[src/rtl/pc_unit_ras.sv]
// ============================================================================
//  Module   : pc_unit_ras
//  Purpose  : Program counter with branch/jump/jr/call/ret and a circular
//             return-address stack carrying sticky overflow/underflow flags.
//  Revision : 1.0  initial release
// ============================================================================
`default_nettype none

module pc_unit_ras #(
  parameter int               WIDTH     = 32,
  parameter int               JADDR_W   = 26,
  parameter int               STEP      = 1,
  parameter logic [WIDTH-1:0] RESET_VEC = '0,
  parameter int               RAS_DEPTH = 4
) (
  input  logic                         clk,
  input  logic                         reset,
  input  logic                         stall,
  input  logic                         branch,
  input  logic                         zero,
  input  logic [WIDTH-1:0]             boffset,
  input  logic                         jump,
  input  logic                         call,
  input  logic [JADDR_W-1:0]           jaddr,
  input  logic                         jr,
  input  logic [WIDTH-1:0]             jr_target,
  input  logic                         ret,
  output logic [WIDTH-1:0]             pc,
  output logic [WIDTH-1:0]             pc_plus,
  output logic [$clog2(RAS_DEPTH):0]   ras_depth,
  output logic                         ras_empty,
  output logic                         ras_full,
  output logic                         ras_ovf,
  output logic                         ras_unf
);

  localparam int               c_PW   = $clog2(RAS_DEPTH);
  localparam logic [WIDTH-1:0] c_STEP = WIDTH'(STEP);
  localparam logic [c_PW:0]    c_FULL = (c_PW+1)'(RAS_DEPTH);

  logic [WIDTH-1:0] r_pc;
  logic [WIDTH-1:0] r_stack [RAS_DEPTH];
  logic [c_PW-1:0]  r_ptr;
  logic [c_PW:0]    r_depth;
  logic             r_ovf;
  logic             r_unf;

  logic [WIDTH-1:0] w_pc_next;
  logic [WIDTH-1:0] w_jtarget;
  logic [WIDTH-1:0] w_br_target;
  logic [c_PW-1:0]  w_top;
  logic             w_push;
  logic             w_pop;
  logic             w_unf;

  generate
    if (JADDR_W >= WIDTH) begin : g_jaddr_trunc
      assign w_jtarget = jaddr[WIDTH-1:0];
    end else begin : g_jaddr_zext
      assign w_jtarget = {{(WIDTH-JADDR_W){1'b0}}, jaddr};
    end
  endgenerate

  assign pc          = r_pc;
  assign pc_plus     = r_pc + c_STEP;
  assign ras_depth   = r_depth;
  assign ras_empty   = (r_depth == '0);
  assign ras_full    = (r_depth == c_FULL);
  assign ras_ovf     = r_ovf;
  assign ras_unf     = r_unf;
  // r_ptr is the next free slot; the most recent push sits just below it
  assign w_top       = r_ptr - c_PW'(1);
  assign w_br_target = r_pc + c_STEP + boffset * c_STEP;

  always_comb begin
    w_pc_next = pc_plus;
    w_push    = 1'b0;
    w_pop     = 1'b0;
    w_unf     = 1'b0;
    if (ret) begin
      if (!ras_empty) begin
        w_pc_next = r_stack[w_top];
        w_pop     = 1'b1;
      end else begin
        w_unf     = 1'b1;
      end
    end else if (jr) begin
      w_pc_next = jr_target;
    end else if (call) begin
      w_pc_next = w_jtarget;
      w_push    = 1'b1;
    end else if (jump) begin
      w_pc_next = w_jtarget;
    end else if (branch && zero) begin
      w_pc_next = w_br_target;
    end
  end

  always_ff @(posedge clk or posedge reset) begin
    if (reset) begin
      r_pc    <= RESET_VEC;
      r_ptr   <= '0;
      r_depth <= '0;
      r_ovf   <= 1'b0;
      r_unf   <= 1'b0;
    end else if (!stall) begin
      r_pc <= w_pc_next;
      if (w_push) begin
        // a push while full overwrites the oldest slot, so depth saturates
        r_ptr <= r_ptr + c_PW'(1);
        if (ras_full) begin
          r_ovf <= 1'b1;
        end else begin
          r_depth <= r_depth + (c_PW+1)'(1);
        end
      end
      if (w_pop) begin
        r_ptr   <= w_top;
        r_depth <= r_depth - (c_PW+1)'(1);
      end
      if (w_unf) begin
        r_unf <= 1'b1;
      end
    end
  end

  always_ff @(posedge clk) begin
    if (!reset && !stall && w_push) begin
      r_stack[r_ptr] <= pc_plus;
    end
  end

endmodule

`default_nettype wire
[config.mk]
export PLATFORM = ihp-sg13g2
export DESIGN_NAME = pc_unit_ras
export DESIGN_NICKNAME = d
export VERILOG_FILES = /design/src/rtl/pc_unit_ras.sv
export SDC_FILE = /design/constraint.sdc
export NUM_CORES = 1
export LEC_CHECK = 0
export ABC_AREA = 1
export ABC_CLOCK_PERIOD_IN_PS = 8750
export BUFFER_PORTS_ARGS = -buffer_cell sg13g2_buf_2
export CORE_UTILIZATION = 57
export DETAILED_ROUTE_END_ITERATION = 12
export PLACE_DENSITY = 0.89
export SLEW_MARGIN = 20
export SYNTH_ARGS = -nofsm -noshare
export SYNTH_HDL_FRONTEND = slang
export SYNTH_SLANG_ARGS = --single-unit
[constraint.sdc]
create_clock -name clk -period 8.75 [get_ports clk]
set_input_delay 1.3125 -clock clk [delete_from_list [all_inputs] [get_ports clk]]
set_output_delay 1.3125 -clock clk [all_outputs]
set_load 0.01 [all_outputs]
[ihp-sg13g2_excerpts/config.mk]
# Excerpt of ihp-sg13g2/config.mk
# The design's config.mk overrides what is set with ?=.
export DONT_USE_CELLS += \
sg13g2_lgcp_1 \
sg13g2_sighold \
sg13g2_slgcp_1 \
sg13g2_dfrbp_2
export IO_PLACER_V ?= Metal2
export IO_PLACER_H ?= Metal3
export MIN_ROUTING_LAYER    ?= Metal2
export MAX_ROUTING_LAYER    ?= Metal5
[ihp-sg13g2_excerpts/tech.lef]
# Excerpt of ihp-sg13g2/lef/sg13g2_tech.lef
LAYER Metal2
  TYPE ROUTING ;
  DIRECTION VERTICAL ;
  PITCH 0.48 ;
  WIDTH 0.20 ;
END Metal2
LAYER Metal3
  TYPE ROUTING ;
  DIRECTION HORIZONTAL ;
  PITCH 0.42 ;
  WIDTH 0.20 ;
END Metal3
LAYER Metal4
  TYPE ROUTING ;
  DIRECTION VERTICAL ;
  PITCH 0.48 ;
  WIDTH 0.20 ;
END Metal4
LAYER Metal5
  TYPE ROUTING ;
  DIRECTION HORIZONTAL ;
  PITCH 0.42 ;
  WIDTH 0.20 ;
END Metal5
# Excerpt of ihp-sg13g2/lef/sg13g2_stdcell.lef
SITE CoreSite
  CLASS CORE ;
  SIZE 0.48 BY 3.78 ;
END CoreSite
[ihp-sg13g2_excerpts/setRC.tcl]
# Excerpt of ihp-sg13g2/setRC.tcl
# kohm/um and pF/um, for estimates until the routed wires are extracted.
set_layer_rc -layer Metal2 -resistance 2.53519E-03 -capacitance 1.69121E-04
set_layer_rc -layer Metal3 -resistance 1.54329E-03 -capacitance 1.82832E-04
set_layer_rc -layer Metal4 -resistance 6.31424E-04 -capacitance 1.66454E-04
set_layer_rc -layer Metal5 -resistance 6.84051E-04 -capacitance 8.57431E-05
set_wire_rc -signal -resistance 2.07259E-03 -capacitance 1.73072E-04
set_wire_rc -clock -resistance 2.48603E-03 -capacitance 1.44812E-04
[ihp-sg13g2_excerpts/cells.lib]
/* Parts of the Liberty data used for synthesis and timing (excerpt, values as in the source).
   Cells: for some kinds of gate, the type with the most total area after synthesis of run 1. Some
   cells of the worst setup path after synthesis of run 1 are included. Delay tables are given for
   some arcs of that path. Everything else is left out. */
/* ihp-sg13g2/lib/sg13g2_stdcell_typ_1p20V_25C.lib */
library (sg13g2_stdcell_typ_1p20V_25C) {
  delay_model : table_lookup;
  capacitive_load_unit (1,pf);
  leakage_power_unit : "1pW";
  time_unit : "1ns";
  voltage_unit : "1V";
  input_threshold_pct_fall : 50;
  input_threshold_pct_rise : 50;
  nom_temperature : 25;
  nom_voltage : 1.2;
  output_threshold_pct_fall : 50;
  output_threshold_pct_rise : 50;
  slew_lower_threshold_pct_fall : 20;
  slew_lower_threshold_pct_rise : 20;
  slew_upper_threshold_pct_fall : 80;
  slew_upper_threshold_pct_rise : 80;
  operating_conditions (sg13g2_stdcell_typ_1p20V_25C) {
    process : 1;
    temperature : 25;
    voltage : 1.2;
  }
  lu_table_template (TIMING_DELAY_7x7ds1) {
    variable_1 : input_net_transition;
    variable_2 : total_output_net_capacitance;
  }
  cell (sg13g2_a21oi_1) {
    area : 9.072;
    cell_leakage_power : 114.477;
    pin (Y) {
      direction : "output";
      function : "!((A1*A2)+B1)";
      max_capacitance : 0.3;
    }
    pin (A1) {
      direction : "input";
      capacitance : 0.00301392;
      rise_capacitance : 0.00298592;
      fall_capacitance : 0.00304192;
    }
    pin (A2) {
      direction : "input";
      capacitance : 0.00304949;
      rise_capacitance : 0.00309582;
      fall_capacitance : 0.00300316;
    }
    pin (B1) {
      direction : "input";
      capacitance : 0.00287829;
      rise_capacitance : 0.0029488;
      fall_capacitance : 0.00280779;
    }
  }
  cell (sg13g2_buf_8) {
    area : 23.5872;
    pin (X) {
      direction : "output";
      function : "A";
      max_capacitance : 2.4;
      timing () {
        related_pin : "A";
        timing_sense : positive_unate;
        timing_type : combinational;
        cell_rise (TIMING_DELAY_7x7ds1) {
          index_1 ("0.0186, 0.0966, 0.174, 0.3294, 0.6408, 1.263, 2.5074");
          index_2 ("0.001, 0.1872, 0.312, 0.5184, 0.864, 1.44, 2.4");
          values ( \
            "0.0558704, 0.128711, 0.172578, 0.244419, 0.365035, 0.565099, 0.898737", \
            "0.0936785, 0.167695, 0.211413, 0.283443, 0.403843, 0.604508, 0.938082", \
            "0.118276, 0.194256, 0.23788, 0.309986, 0.430223, 0.630608, 0.964049", \
            "0.153844, 0.234287, 0.277558, 0.348997, 0.468887, 0.668695, 1.00243", \
            "0.202884, 0.292883, 0.335451, 0.406911, 0.526009, 0.725633, 1.05896", \
            "0.269509, 0.377137, 0.419155, 0.489546, 0.608051, 0.806617, 1.13888", \
            "0.359444, 0.487487, 0.536873, 0.606497, 0.725066, 0.923544, 1.25452" \
          );
        }
      }
    }
    pin (A) {
      direction : "input";
      capacitance : 0.00856578;
      rise_capacitance : 0.00870885;
      fall_capacitance : 0.00842272;
    }
  }
  cell (sg13g2_dfrbpq_1) {
    area : 48.9888;
    cell_leakage_power : 510.516;
    pin (Q) {
      direction : "output";
      function : "IQ";
      max_capacitance : 0.3;
    }
    pin (CLK) {
      direction : "input";
      capacitance : 0.00276968;
      rise_capacitance : 0.00296935;
      fall_capacitance : 0.00253673;
    }
    pin (D) {
      direction : "input";
      capacitance : 0.00141962;
      rise_capacitance : 0.00140953;
      fall_capacitance : 0.00142972;
    }
    pin (RESET_B) {
      direction : "input";
      capacitance : 0.00508666;
      rise_capacitance : 0.00509659;
      fall_capacitance : 0.00507838;
    }
    ff (IQ,IQN) {
      clear : "RESET_B'";
      clocked_on : "CLK";
      next_state : "D";
    }
  }
  cell (sg13g2_inv_1) {
    area : 5.4432;
    pin (Y) {
      direction : "output";
      function : "!(A)";
      max_capacitance : 0.3;
      timing () {
        related_pin : "A";
        timing_sense : negative_unate;
        timing_type : combinational;
        cell_fall (TIMING_DELAY_7x7ds1) {
          index_1 ("0.0186, 0.0966, 0.174, 0.3294, 0.6408, 1.263, 2.5074");
          index_2 ("0.001, 0.0234, 0.039, 0.0648, 0.108, 0.18, 0.3");
          values ( \
            "0.0198838, 0.0721482, 0.106608, 0.163526, 0.258838, 0.417664, 0.68239", \
            "0.0396842, 0.11785, 0.155482, 0.21366, 0.309006, 0.467732, 0.732414", \
            "0.0504068, 0.151895, 0.196172, 0.259858, 0.357974, 0.517016, 0.781368", \
            "0.0639681, 0.20284, 0.259958, 0.33725, 0.447722, 0.613551, 0.87889", \
            "0.0825663, 0.278092, 0.355484, 0.457674, 0.59548, 0.788178, 1.07181", \
            "0.10692, 0.382434, 0.493138, 0.633677, 0.820791, 1.06594, 1.40599", \
            "0.138582, 0.518518, 0.678865, 0.883179, 1.1421, 1.4823, 1.92415" \
          );
        }
      }
    }
    pin (A) {
      direction : "input";
      capacitance : 0.00286745;
      rise_capacitance : 0.0029192;
      fall_capacitance : 0.00281571;
    }
  }
  cell (sg13g2_nand2_1) {
    area : 7.2576;
    cell_leakage_power : 81.2456;
    pin (Y) {
      direction : "output";
      function : "!(A*B)";
      max_capacitance : 0.3;
    }
    pin (A) {
      direction : "input";
      capacitance : 0.00288593;
      rise_capacitance : 0.00292764;
      fall_capacitance : 0.00284422;
    }
    pin (B) {
      direction : "input";
      capacitance : 0.00297812;
      rise_capacitance : 0.00309603;
      fall_capacitance : 0.0028602;
    }
  }
  cell (sg13g2_nor2_1) {
    area : 7.2576;
    cell_leakage_power : 82.9235;
    pin (Y) {
      direction : "output";
      function : "!(A+B)";
      max_capacitance : 0.3;
      timing () {
        related_pin : "B";
        timing_sense : negative_unate;
        timing_type : combinational;
        cell_rise (TIMING_DELAY_7x7ds1) {
          index_1 ("0.0186, 0.0966, 0.174, 0.3294, 0.6408, 1.263, 2.5074");
          index_2 ("0.001, 0.0234, 0.039, 0.0648, 0.108, 0.18, 0.3");
          values ( \
            "0.0354437, 0.167884, 0.257977, 0.406183, 0.654438, 1.06774, 1.75696", \
            "0.0583183, 0.203188, 0.293381, 0.442158, 0.690831, 1.10461, 1.79402", \
            "0.0706742, 0.236449, 0.327929, 0.476635, 0.725244, 1.14, 1.82824", \
            "0.0875366, 0.294866, 0.395804, 0.54924, 0.798443, 1.21217, 1.90141", \
            "0.110238, 0.382659, 0.507416, 0.682432, 0.944948, 1.36212, 2.05097", \
            "0.139966, 0.503209, 0.664244, 0.885028, 1.19355, 1.64636, 2.34522", \
            "0.178398, 0.659607, 0.878351, 1.16965, 1.5666, 2.11326, 2.89652" \
          );
        }
      }
    }
    pin (A) {
      direction : "input";
      capacitance : 0.00304068;
      rise_capacitance : 0.00301218;
      fall_capacitance : 0.00306918;
    }
    pin (B) {
      direction : "input";
      capacitance : 0.00291906;
      rise_capacitance : 0.00299277;
      fall_capacitance : 0.00284534;
    }
  }
  cell (sg13g2_o21ai_1) {
    area : 9.072;
    cell_leakage_power : 126.64;
    pin (Y) {
      direction : "output";
      function : "!((A1+A2)*B1)";
      max_capacitance : 0.3;
    }
    pin (A1) {
      direction : "input";
      capacitance : 0.00337155;
      rise_capacitance : 0.00346418;
      fall_capacitance : 0.00327892;
    }
    pin (A2) {
      direction : "input";
      capacitance : 0.0033406;
      rise_capacitance : 0.00352754;
      fall_capacitance : 0.00315366;
    }
    pin (B1) {
      direction : "input";
      capacitance : 0.00320963;
      rise_capacitance : 0.00329962;
      fall_capacitance : 0.00311964;
    }
  }
}
# The excerpt's cells in the synthesized netlist of run 1
[synth_cells_by_type]
columns = ["cell", "n", "total_area_um2"]
rows = [
  ["dfrbpq_1", 167, 8181.1],
  ["a21oi_1", 226, 2050.3],
  ["nor2_1", 189, 1371.7],
  ["nand2_1", 181, 1313.6],
  ["o21ai_1", 76, 689.5],
  ["inv_1", 119, 647.7],
  ["buf_8", 1, 23.6],
  ["types not in the excerpt (21)", 360, 3781.2],
  ["all cells", 1319, 18058.7],
]

# Worst setup path after synthesis of run 1, arc by arc
# OpenSTA, ideal clock, no wires.
[synth_path_start]
path_type = "reg-to-output"
launch_clk_at_ns = 0.0000
[synth_path_arcs]
columns = ["cell", "arc", "edges", "in_slew_ns", "fanout", "load_pF", "arc_delay_ns"]
rows = [
  ["dfrbpq_1", "CLK -> Q", "rise -> rise", 0.0000, 2, 0.0187, 0.1988],
  ["buf_8", "A -> X", "rise -> rise", 0.0851, 10, 0.0327, 0.1007],
  ["nand3_1", "A -> Y", "rise -> fall", 0.0325, 1, 0.0026, 0.0582],
  ["buf_2", "A -> X", "fall -> fall", 0.0564, 4, 0.0163, 0.0994],
  ["nor2_2", "B -> Y", "fall -> rise", 0.0389, 4, 0.0136, 0.0769],
  ["nand4_1", "A -> Y", "rise -> fall", 0.0763, 3, 0.0112, 0.1601],
  ["nor2_2", "B -> Y", "fall -> rise", 0.1616, 3, 0.0088, 0.0939],
  ["nand3_1", "A -> Y", "rise -> fall", 0.0777, 3, 0.0112, 0.1290],
  ["nor2_2", "B -> Y", "fall -> rise", 0.1211, 3, 0.0088, 0.0852],
  ["nand3_1", "A -> Y", "rise -> fall", 0.0709, 3, 0.0112, 0.1263],
  ["nor2_2", "B -> Y", "fall -> rise", 0.1203, 4, 0.0117, 0.0963],
  ["nand4_1", "A -> Y", "rise -> fall", 0.0816, 3, 0.0086, 0.1406],
  ["[... 3 more ...]", "--", "--", "--", "--", "--", "--"],
  ["nand4_1", "A -> Y", "rise -> fall", 0.0700, 3, 0.0086, 0.1363],
  ["nor2_1", "B -> Y", "fall -> rise", 0.1353, 2, 0.0058, 0.0981],
  ["nand3_1", "A -> Y", "rise -> fall", 0.0859, 4, 0.0167, 0.1682],
  ["nor2_2", "B -> Y", "fall -> rise", 0.1632, 2, 0.0086, 0.0936],
  ["nand2_2", "A -> Y", "rise -> fall", 0.0774, 3, 0.0138, 0.0759],
  ["nor2_2", "B -> Y", "fall -> rise", 0.0618, 2, 0.0115, 0.0778],
  ["nand2_2", "A -> Y", "rise -> fall", 0.0713, 3, 0.0138, 0.0738],
  ["nor2_2", "B -> Y", "fall -> rise", 0.0609, 2, 0.0086, 0.0678],
  ["inv_1", "A -> Y", "rise -> fall", 0.0602, 2, 0.0057, 0.0443],
  ["nand2_1", "A -> Y", "fall -> rise", 0.0317, 1, 0.0057, 0.0404],
  ["nand2_2", "A -> Y", "rise -> fall", 0.0398, 8, 0.0260, 0.0915],
  ["inv_1", "A -> Y", "fall -> rise", 0.0897, 3, 0.0159, 0.0950],
]
[synth_path_end]
arrival_time_ns = 2.6418
required_time_ns = 7.4375
path_slack_ns = 4.7957

==> impl_metrics.yaml, run 1 <==
status:
  outcome: "finished with violations"
  violations: "max-fanout violations"
detailed_routing:
  via_per_inst: 6.15
  drt-wirelength-per-cell_microns: 26.0
  drc: 0
  wl_metal4_mm: 3.08
  drt_iter0_markers: 798
  wl_metal3_mm: 19.5
  num_vias: 10500
  drt_pass1_iterations: 5
  wl_metal2_mm: 21.6
  antenna_left: 0
  wirelength_mm: 44.3
clock_network:
  cts_tree: "built"
  cts_resized: 0
  clk_latency_ns: 0.37
  cts_hold_buf: 0
  cts_setup_buffers: 0
  cts_root_buffer: "buf_8"
  path_clk_slew_ns: 0.03
  cts_sinks: 167
  clk_path_buf_depth: 3
  htreeDepth: 5
  numCtsBuffers: 49
timing:
  final.setup_skew_ns: 0.00695
  relSlewSlack: 0.788
  drv_fanout: 1
  hold_viol: 0
  period_share: 0.592
  max_freq_mhz: 193
  setup_tns_ns: 0
  fin_ws_ns: 3.57
  finalMaxSlewViolations: 0
  min_period_ns: 5.18
  rsz0062_at_grt: "no"
  worstMarginPinSlew_ns: 0.532
  final-setup-viol-count: 0
synthesis:
  ys_types: 28
  ys_warn_count: 1
  syn_inst: 1319
  synth_top_cell_area_share: 0.453
  ys_seq_area_frac: 0.453
  yosys.area.top_type: "dfrbpq_1"
  avgSynthCellArea_sq_um: 13.7
  ys_ff_latch: 167
  netlist_area_sq_mm: 0.0181
  synth.area.top_cells: "dfrbpq_1, a21oi_1, nor2_1"
worst_hold_path:
  hold_path_class: "flip-flop to flip-flop"
floorplan:
  rows: 46
  core-area_sq_mm: 0.0309
  dieArea_sq_mm: 0.0454
  die_h_microns: 213
  start_util: 0.585
  num_tap_cells: 0
  die_w_microns: 213
  io_pins: 170
critical_path:
  path_max_fanout: 8
  endpoint_kind: "output port"
  cp-start-kind: "flip-flop"
  cp_num_buf_inv: 4
  cp_data_arrival_time_ns: 3.87
  worstSetupPathType: "flip-flop to output port"
  cpMostUsedCell: "nor2_2"
  slowest_delay_ns: 0.24
  required_ns: 7.44
  slowest_stage: "nand4_1"
  path_delay_family: "simple AND/OR/NAND/NOR gates"
grt:
  grt_max_degree: 17
  track_usage: 0.128
  grt_overflow: 0
  grt_pass1_vias: 10300
  antenna_found_initial: 0
  grt_pass1_wl_mm: 68.3
place:
  hpwl_mm: 34.8
  dpl_worst_slack_ns: 4.03
  routabilityCongestion: 0.535
  portBuffers: 169
power_and_ir_drop:
  powerDensity_mw_per_mm2: 147
  ir_drop_uv: 2660
  leakagePower_nw: 681
cells_and_area:
  area_growth_pct: 23.1
  fillers: 1466
  diodes: 0
  drive_gt1_frac: 0.145
  nets: 1797
run:
  max-cap-violations: 0
[cell type report]
class,instances,area [sq um],share of cell area
sequential,167,8180,0.368
inverter,121,662,0.0298
tie,128,929,0.0418
clock inverter,7,38.1,0.00171
multi-input combinational,950,8570,0.385
timing repair buffer,281,2350,0.106
clock buffer,49,1500,0.0677
[power breakdown]
| group | internal, W | switching (W) |
|---|---|---|
| sequential | 0.00146 | 0.000126 |
| combinational | 0.000331 | 0.000559 |
| clock | 0.000544 | 0.000255 |
| total | 0.00233 | 0.000940 |
[placed cells by master (no fill, tap or decap)]
| cell type | synthesis | routed |
|---|---|---|
| a21oi_1 | 226 | 226 |
| nor2_1 | 189 | 189 |
| nand2_1 | 181 | 181 |
| buf_2 | 2 | 169 |
| dfrbpq_1 | 167 | 167 |
| tiehi | 1 | 128 |
| inv_1 | 119 | 126 |
| buf_1 | 71 | 112 |
| a22oi_1 | 97 | 97 |
| o21ai_1 | 76 | 76 |
| buf_8 | 1 | 33 |
| a221oi_1 | 25 | 25 |
| nand3_1 | 24 | 24 |
| nor2b_1 | 24 | 24 |
| a21o_1 | 22 | 22 |
| xnor2_1 | 21 | 21 |
| buf_16 | 0 | 16 |
| nand2b_1 | 15 | 15 |
| nand2_2 | 14 | 14 |
| nor2_2 | 12 | 12 |
| xor2_1 | 7 | 7 |
| nand4_1 | 5 | 5 |
| nand3b_1 | 4 | 4 |
| and2_1 | 4 | 4 |
| nor3_1 | 3 | 3 |
| inv_2 | 2 | 2 |
| nand2b_2 | 1 | 1 |
[registers in the layout (all words and copies together), names as in the netlist]
| signal | count |
|---|---|
| r_stack | 128 |
| pc | 32 |
| ras_depth | 3 |
| r_ptr | 2 |
| ras_ovf | 1 |
| ras_unf | 1 |
[stage by stage]
step	area (sq um)	util	power, W	hold slack (ns)	cells
6_report	22200	0.720	0.00327	0.280	1703
5_1_grt	22200	0.720	0.00342	0.303	1703
4_1_cts	22200	0.720	0.00326	0.280	1703
3_5_place_dp	20700	0.670	0.00245	0.277	1647
3_3_place_gp	20700	0.670	0.00241	0.275	1647
2_1_floorplan	19000	-	0.00214	0.282	1446
[logic make-up (layout without fill, tap and decap cells)]
kind of cell              after synthesis  in the layout  synth area share
xor gates and xnor gates               28             28            0.0225
AOI/OAI and AO/OA                     446            446             0.246
DFF                                   167            167             0.453
and+or+nand+nor                       476            476             0.206
other                                   1            128          0.000402
buffers and inverters                 201            458            0.0723
[synthesized netlist by cell type, drive strengths merged]
cell,n
a21o,22
a21oi,226
a221oi,25
a22oi,97
and2,4
buf,79
dfrbpq,167
dlygate4sd2,1
inv,121
nand2,195
nand2b,16
nand3,24
nand3b,4
nand4,5
nor2,201
nor2b,24
nor3,3
o21ai,76
tiehi,1
xnor2,21
xor2,7
[metal layers]
layer	up-vias	track usage	part of all wire
Metal2	4737	0.314	0.49
Metal3	489	0.201	0.44
Metal4	10	0.00877	0.070
Metal5	-	0.000233	0.00095
Metal1	5233	-	-
[path summary, 6_finish.rpt]
path / from / to / slack [ns] / cells after the start
hold / removal: ras_ovf / ras_ovf / 0.28 / 2
setup / recovery: pc[1] / pc_plus[30] / 3.57 / 25
setup reg to reg: pc[1] / pc[31] / 4.52 / 36
hold reg to reg: ras_ovf / ras_ovf / 0.28 / 2
max in group asynchronous: reset / pc[15] / 6.66 / 5
min in group asynchronous: reset / r_ptr[1] / 1.23 / 2
[worst reg2reg max path, delay by kind of cell (launching register included)]
family | cells | stage delay [ns]
buffers and inverters | 2 | 0.17
and+or+nand+nor | 33 | 3.65
AOI/OAI and AO/OA | 1 | 0.06
DFF | 1 | 0.23
No activity file was read; power rests on OpenSTA's default activity.
==> run 2: changes to the inputs <==
Settings changed: ABC_CLOCK_PERIOD_IN_PS 8750 to 5000.
Clock period 8.75 ns to 5 ns, I/O delays scaled along.
==> run 2 against run 1 <==
Against the previous run: final cell count increased by 0.18%; critical endpoint unchanged; clock-buffer cell count unchanged; via count increased by 1.5%; core utilization increased by 0.12 points; routed wire length increased by 1.1%; sequential share of layout area decreased by 0.060 points; die area unchanged; power increased by 75%; setup slack got worse by 3.2 ns; largest cell class unchanged; register-to-register slack got worse by 3.8 ns; first-iteration DRC count decreased by 2.8%; cell area increased by 0.16%; the flow still finishes with violations (max-fanout violations).
==> impl_metrics.yaml, run 2 (synthesis results as in run 1) <==
status:
  outcome: "finished with violations"
  violations: "max-fanout violations"
worst_hold_path:
  hold_path_class: "flip-flop to flip-flop"
  hold_depth: 2
  min_from: "ras_ovf"
  holdPathEnd: "ras_ovf"
critical_path:
  path_delay_family: "simple AND/OR/NAND/NOR gates"
  ff2ff_setup_slack_ns: 0.75
  cp_data_arrival_time_ns: 3.87
  required_ns: 4.25
  cp-start-kind: "flip-flop"
  r2r-end: "pc[31]"
  cp_num_buf_inv: 6
  cpMostUsedCell: "nor2_2"
  worstSetupPathType: "flip-flop to output port"
  slowest_stage: "dfrbpq_1"
  path_max_fanout: 8
  slowest_delay_ns: 0.23
  endpoint_kind: "output port"
  reg2regPathDepth: 38
  rr_startpoint: "pc[1]"
power_and_ir_drop:
  ir_drop_uv: 7650
  leakagePower_nw: 691
  powerDensity_mw_per_mm2: 258
clock_network:
  path_clk_slew_ns: 0.03
  cts_hold_buf: 0
  cts_tree: "built"
  numCtsBuffers: 49
  clk_path_buf_depth: 3
  cts_root_buffer: "buf_8"
  cts_resized: 0
  cts_sinks: 167
  cts_setup_buffers: 0
  clk_latency_ns: 0.37
  htreeDepth: 5
grt:
  grt.busiest_layer: "Metal2"
  global_route.usage.metal4: 0.00419
  antenna_found_initial: 0
  gr-usage-metal2: 0.321
  grt_pass1_wl_mm: 69.2
  grt_pass1_vias: 10300
  grt_max_degree: 17
  grt_overflow: 0
  use_metal3: 0.203
  track_usage: 0.129
timing:
  fin_ws_ns: 0.380
  final.setup_skew_ns: 0.00870
  max_freq_mhz: 216
  final-setup-viol-count: 0
  period_share: 0.924
  finalMaxSlewViolations: 0
  worstMarginPinSlew_ns: 0.500
  hold_viol: 0
  timing.hold.ws_ns: 0.294
  drv_fanout: 1
  setup_tns_ns: 0
  min_period_ns: 4.62
  rsz0062_at_grt: "no"
  relSlewSlack: 0.800
place:
  placed_cells: 1647
  routabilityCongestion: 0.542
  dpl_worst_slack_ns: 0.805
  portBuffers: 169
  hpwl_mm: 35.1
  placed_area_sq_mm: 0.0207
floorplan:
  start_util: 0.585
  die_w_microns: 213
  dieArea_sq_mm: 0.0454
  num_tap_cells: 0
  io_pins: 170
  die_h_microns: 213
  rows: 46
  core-area_sq_mm: 0.0309
cells_and_area:
  final_common_cell: "a21oi_1"
  diodes: 0
  largest_reg_flops: 128
  stdcell_count: 1706
  regArea_sq_mm: 0.00818
  postLayoutCellArea_sq_mm: 0.0223
  regMostFlops: "r_stack"
  multi_input_area_sq_mm: 0.00857
  drive_gt1_frac: 0.146
  nets: 1800
  fillers: 1415
  area_growth_pct: 23.3
  final_cell_mix: "a21oi_1, nor2_1, nand2_1"
run:
  max-cap-violations: 0
detailed_routing:
  drc: 0
  drt_pass1_iterations: 5
  drt-wirelength-per-cell_microns: 26.2
  via_per_inst: 6.23
  num_vias: 10600
  antenna_left: 0
  drt_iter0_markers: 776
  wirelength_mm: 44.8
## run 2: cell types whose count changed in the layout (fill, tap and decap cells not counted), sizes merged
cell  previous run  this run
buf            330       333
## run 2: layout make-up
class / instances / share of cell area
inverter: 121 / 0.0297
clock inverter: 7 / 0.00171
clock buffer: 49 / 0.0676
sequential: 167 / 0.367
multi-input combinational: 950 / 0.385
tie: 128 / 0.0417
timing repair buffer: 284 / 0.107
## run 2: how the worst max path moves through the flow
stage / start / end / slack (ns) / cells past startpoint
finish: pc[1] / pc_plus[30] / 0.38 / 27
global placement: pc[1] / pc_plus[30] / 1.03 / 25
CTS: pc[1] / pc_plus[30] / 0.34 / 25
detailed placement: pc[1] / pc_plus[30] / 0.81 / 25
global route: pc[1] / pc_plus[30] / 0.01 / 27
floorplan: pc[0] / pc_plus[30] / 1.61 / 26
## run 2: worst register-to-register path: cells and delay by family (launching register included)
| family | cells | stage delay [ns] |
|---|---|---|
| buf+inv | 4 | 0.38 |
| compound gates | 1 | 0.07 |
| simple gates | 33 | 3.45 |
| flops | 1 | 0.23 |
## run 2: per-stage QoR
stage,power [W],util
6_report,0.00575,0.721
3_5_place_dp,0.00430,0.670
2_1_floorplan,0.00374,-
5_1_grt,0.00601,0.721
4_1_cts,0.00572,0.720
3_3_place_gp,0.00421,0.670
## run 2: metal layers
layer / part of all wire / routed length [microns]
Metal2: 0.50 / 22300
Metal4: 0.061 / 2710
Metal5: 0.0027 / 121
Metal3: 0.44 / 19600
## run 2: where the power goes
group          internal [W]  total (W)  switching (W)
clock              0.000952    0.00140       0.000444
sequential          0.00255    0.00278       0.000223
combinational      0.000577    0.00157       0.000995
total               0.00408    0.00575        0.00166
==> run 3: changes to the inputs <==
Settings changed: CORE_ASPECT_RATIO set to 1.75.
==> run 3 against run 2 <==
Against the previous run: the run still ends with max-fanout violations unresolved; critical path depth down 1; clock skew is 0.0032 ns lower; power up 0.29%; sequential share of layout area barely moved; flip-flop and latch count stayed put; first-iteration DRC count is 12% higher; routed wire length rose by 4.1%; die area rose by 1.1%; worst hold slack worse by 0.011 ns; global-route usage is 0.65 points higher; final cell count about the same; critical endpoint unchanged; largest cell class unchanged; largest power group unchanged.
==> impl_metrics.yaml, run 3 (synthesis results as in run 1) <==
floorplan:
  num_tap_cells: 0
  rows: 61
  io_pins: 170
  start_util: 0.585
  core-area_sq_mm: 0.0309
  dieArea_sq_mm: 0.0459
  die_h_microns: 270
  die_w_microns: 170
clock_network:
  numCtsBuffers: 49
  clk_latency_ns: 0.37
  cts_tree: "built"
  cts_setup_buffers: 0
  cts_hold_buf: 0
  cts_sinks: 167
  cts_resized: 0
  cts_root_buffer: "buf_8"
  htreeDepth: 5
  clk_path_buf_depth: 3
  path_clk_slew_ns: 0.03
power_and_ir_drop:
  powerDensity_mw_per_mm2: 259
  ir_drop_uv: 4160
  leakagePower_nw: 681
timing:
  period_share: 0.903
  finalMaxSlewViolations: 0
  hold_viol: 0
  worstMarginPinSlew_ns: 0.575
  max_freq_mhz: 221
  drv_fanout: 1
  setup_tns_ns: 0
  final-setup-viol-count: 0
  relSlewSlack: 0.771
  min_period_ns: 4.52
  rsz0062_at_grt: "no"
  final.setup_skew_ns: 0.00549
critical_path:
  rr_startpoint: "pc[1]"
  cp-start-kind: "flip-flop"
  worstSetupPathType: "flip-flop to output port"
  path_max_fanout: 8
  endpoint: "pc_plus[30]"
  required_ns: 4.25
  r2r-end: "pc[31]"
  ff2ff_setup_slack_ns: 0.84
  startpoint: "pc[1]"
  cp_data_arrival_time_ns: 3.77
  reg2regPathDepth: 35
  endpoint_kind: "output port"
cells_and_area:
  fillers: 1454
  utilization: 0.721
  stdcell_count: 1705
  drive_gt1_frac: 0.145
  final_common_cell: "a21oi_1"
  diodes: 0
  regMostFlops: "r_stack"
  nets: 1799
  final_cell_mix: "a21oi_1, nor2_1, nand2_1"
  area_growth_pct: 23.2
  largest_reg_flops: 128
detailed_routing:
  drt-wirelength-per-cell_microns: 27.3
  antenna_left: 0
  drc: 0
  wirelength_mm: 46.6
  num_vias: 10800
  via_per_inst: 6.33
  drt_iter0_markers: 867
  drt_pass1_iterations: 5
status:
  outcome: "finished with violations"
  violations: "max-fanout violations"
grt:
  grt_max_degree: 17
  track_usage: 0.135
  grt_overflow: 0
  grt_pass1_vias: 10300
  grt_pass1_wl_mm: 71.0
  antenna_found_initial: 0
place:
  portBuffers: 169
  hpwl_mm: 36.2
  placed_cells: 1643
  routabilityCongestion: 0.560
worst_hold_path:
  min_from: "ras_unf"
  hold_path_class: "flip-flop to flip-flop"
run:
  max-cap-violations: 0
run 3: cell types whose count changed in the layout (fill, tap and decap cells not counted), sizes merged:
cell	change
buf	-1
run 3: report_power, final:
| group | switching (W) | total (W) | internal (W) |
|---|---|---|---|
| clock | 0.000450 | 0.00140 | 0.000953 |
| sequential | 0.000225 | 0.00278 | 0.00255 |
| combinational | 0.00100 | 0.00158 | 0.000577 |
| total | 0.00168 | 0.00576 | 0.00408 |
run 3: area by class of cell:
class,count,area [sq um],share of cell area
clock buffers,49,1500,0.0676
clock inverters,7,38.1,0.00171
inverters,121,662,0.0298
multi-input cells,950,8570,0.385
flip-flops and latches,167,8180,0.368
tie cells,128,929,0.0418
repair buffers,283,2370,0.106
run 3: worst min path at each step:
stage,endpoint,slack (ns),cells after the start
global route,ras_unf,0.29,1
finish,ras_unf,0.28,1
global placement,ras_ovf,0.27,2
floorplan,r_stack[0][23],0.28,2
detailed placement,ras_unf,0.27,1
CTS,ras_unf,0.28,1
run 3: worst max-delay path: stages (launching register included):
cell	delay (ns)
dfrbpq_1	0.24
nand3_1	0.23
nor2_2	0.15
nand4_1	0.21
nor2_2	0.12
nand3_1	0.19
nor2_2	0.12
nand3_1	0.16
nor2_2	0.12
nand4_1	0.18
nor2_1	0.11
inv_1	0.11
nor2_2	0.11
nand4_1	0.17
nor2_1	0.14
nand3_1	0.11
buf_4	0.10
nor2_2	0.06
nand2_2	0.08
nor2_2	0.09
nand2_2	0.09
nor2_2	0.08
inv_1	0.05
nand2_1	0.05
nand2_2	0.12
inv_1	0.09
buf_2	0.10
run 3: stage by stage:
stage                     instance area [sq um]  worst slack (ns)  total power [W]  hold WS [ns]
final                                     22300             0.483          0.00576         0.283
after global placement                    20700              1.03          0.00422         0.270
after detailed placement                  20700             0.876          0.00431         0.274
after global routing                      22300            0.0596          0.00601         0.291
after CTS                                 22200             0.392          0.00573         0.283
after floorplan                           19000              1.61          0.00374         0.282
run 3: layer usage:
| metal | global-route usage | wire length [microns] | up-vias |
|---|---|---|---|
| Metal1 | - | - | 5237 |
| Metal2 | 0.356 | 23400 | 4957 |
| Metal3 | 0.197 | 19500 | 602 |
| Metal4 | 0.00625 | 3700 | 2 |
| Metal5 | 0 | 9 | - |
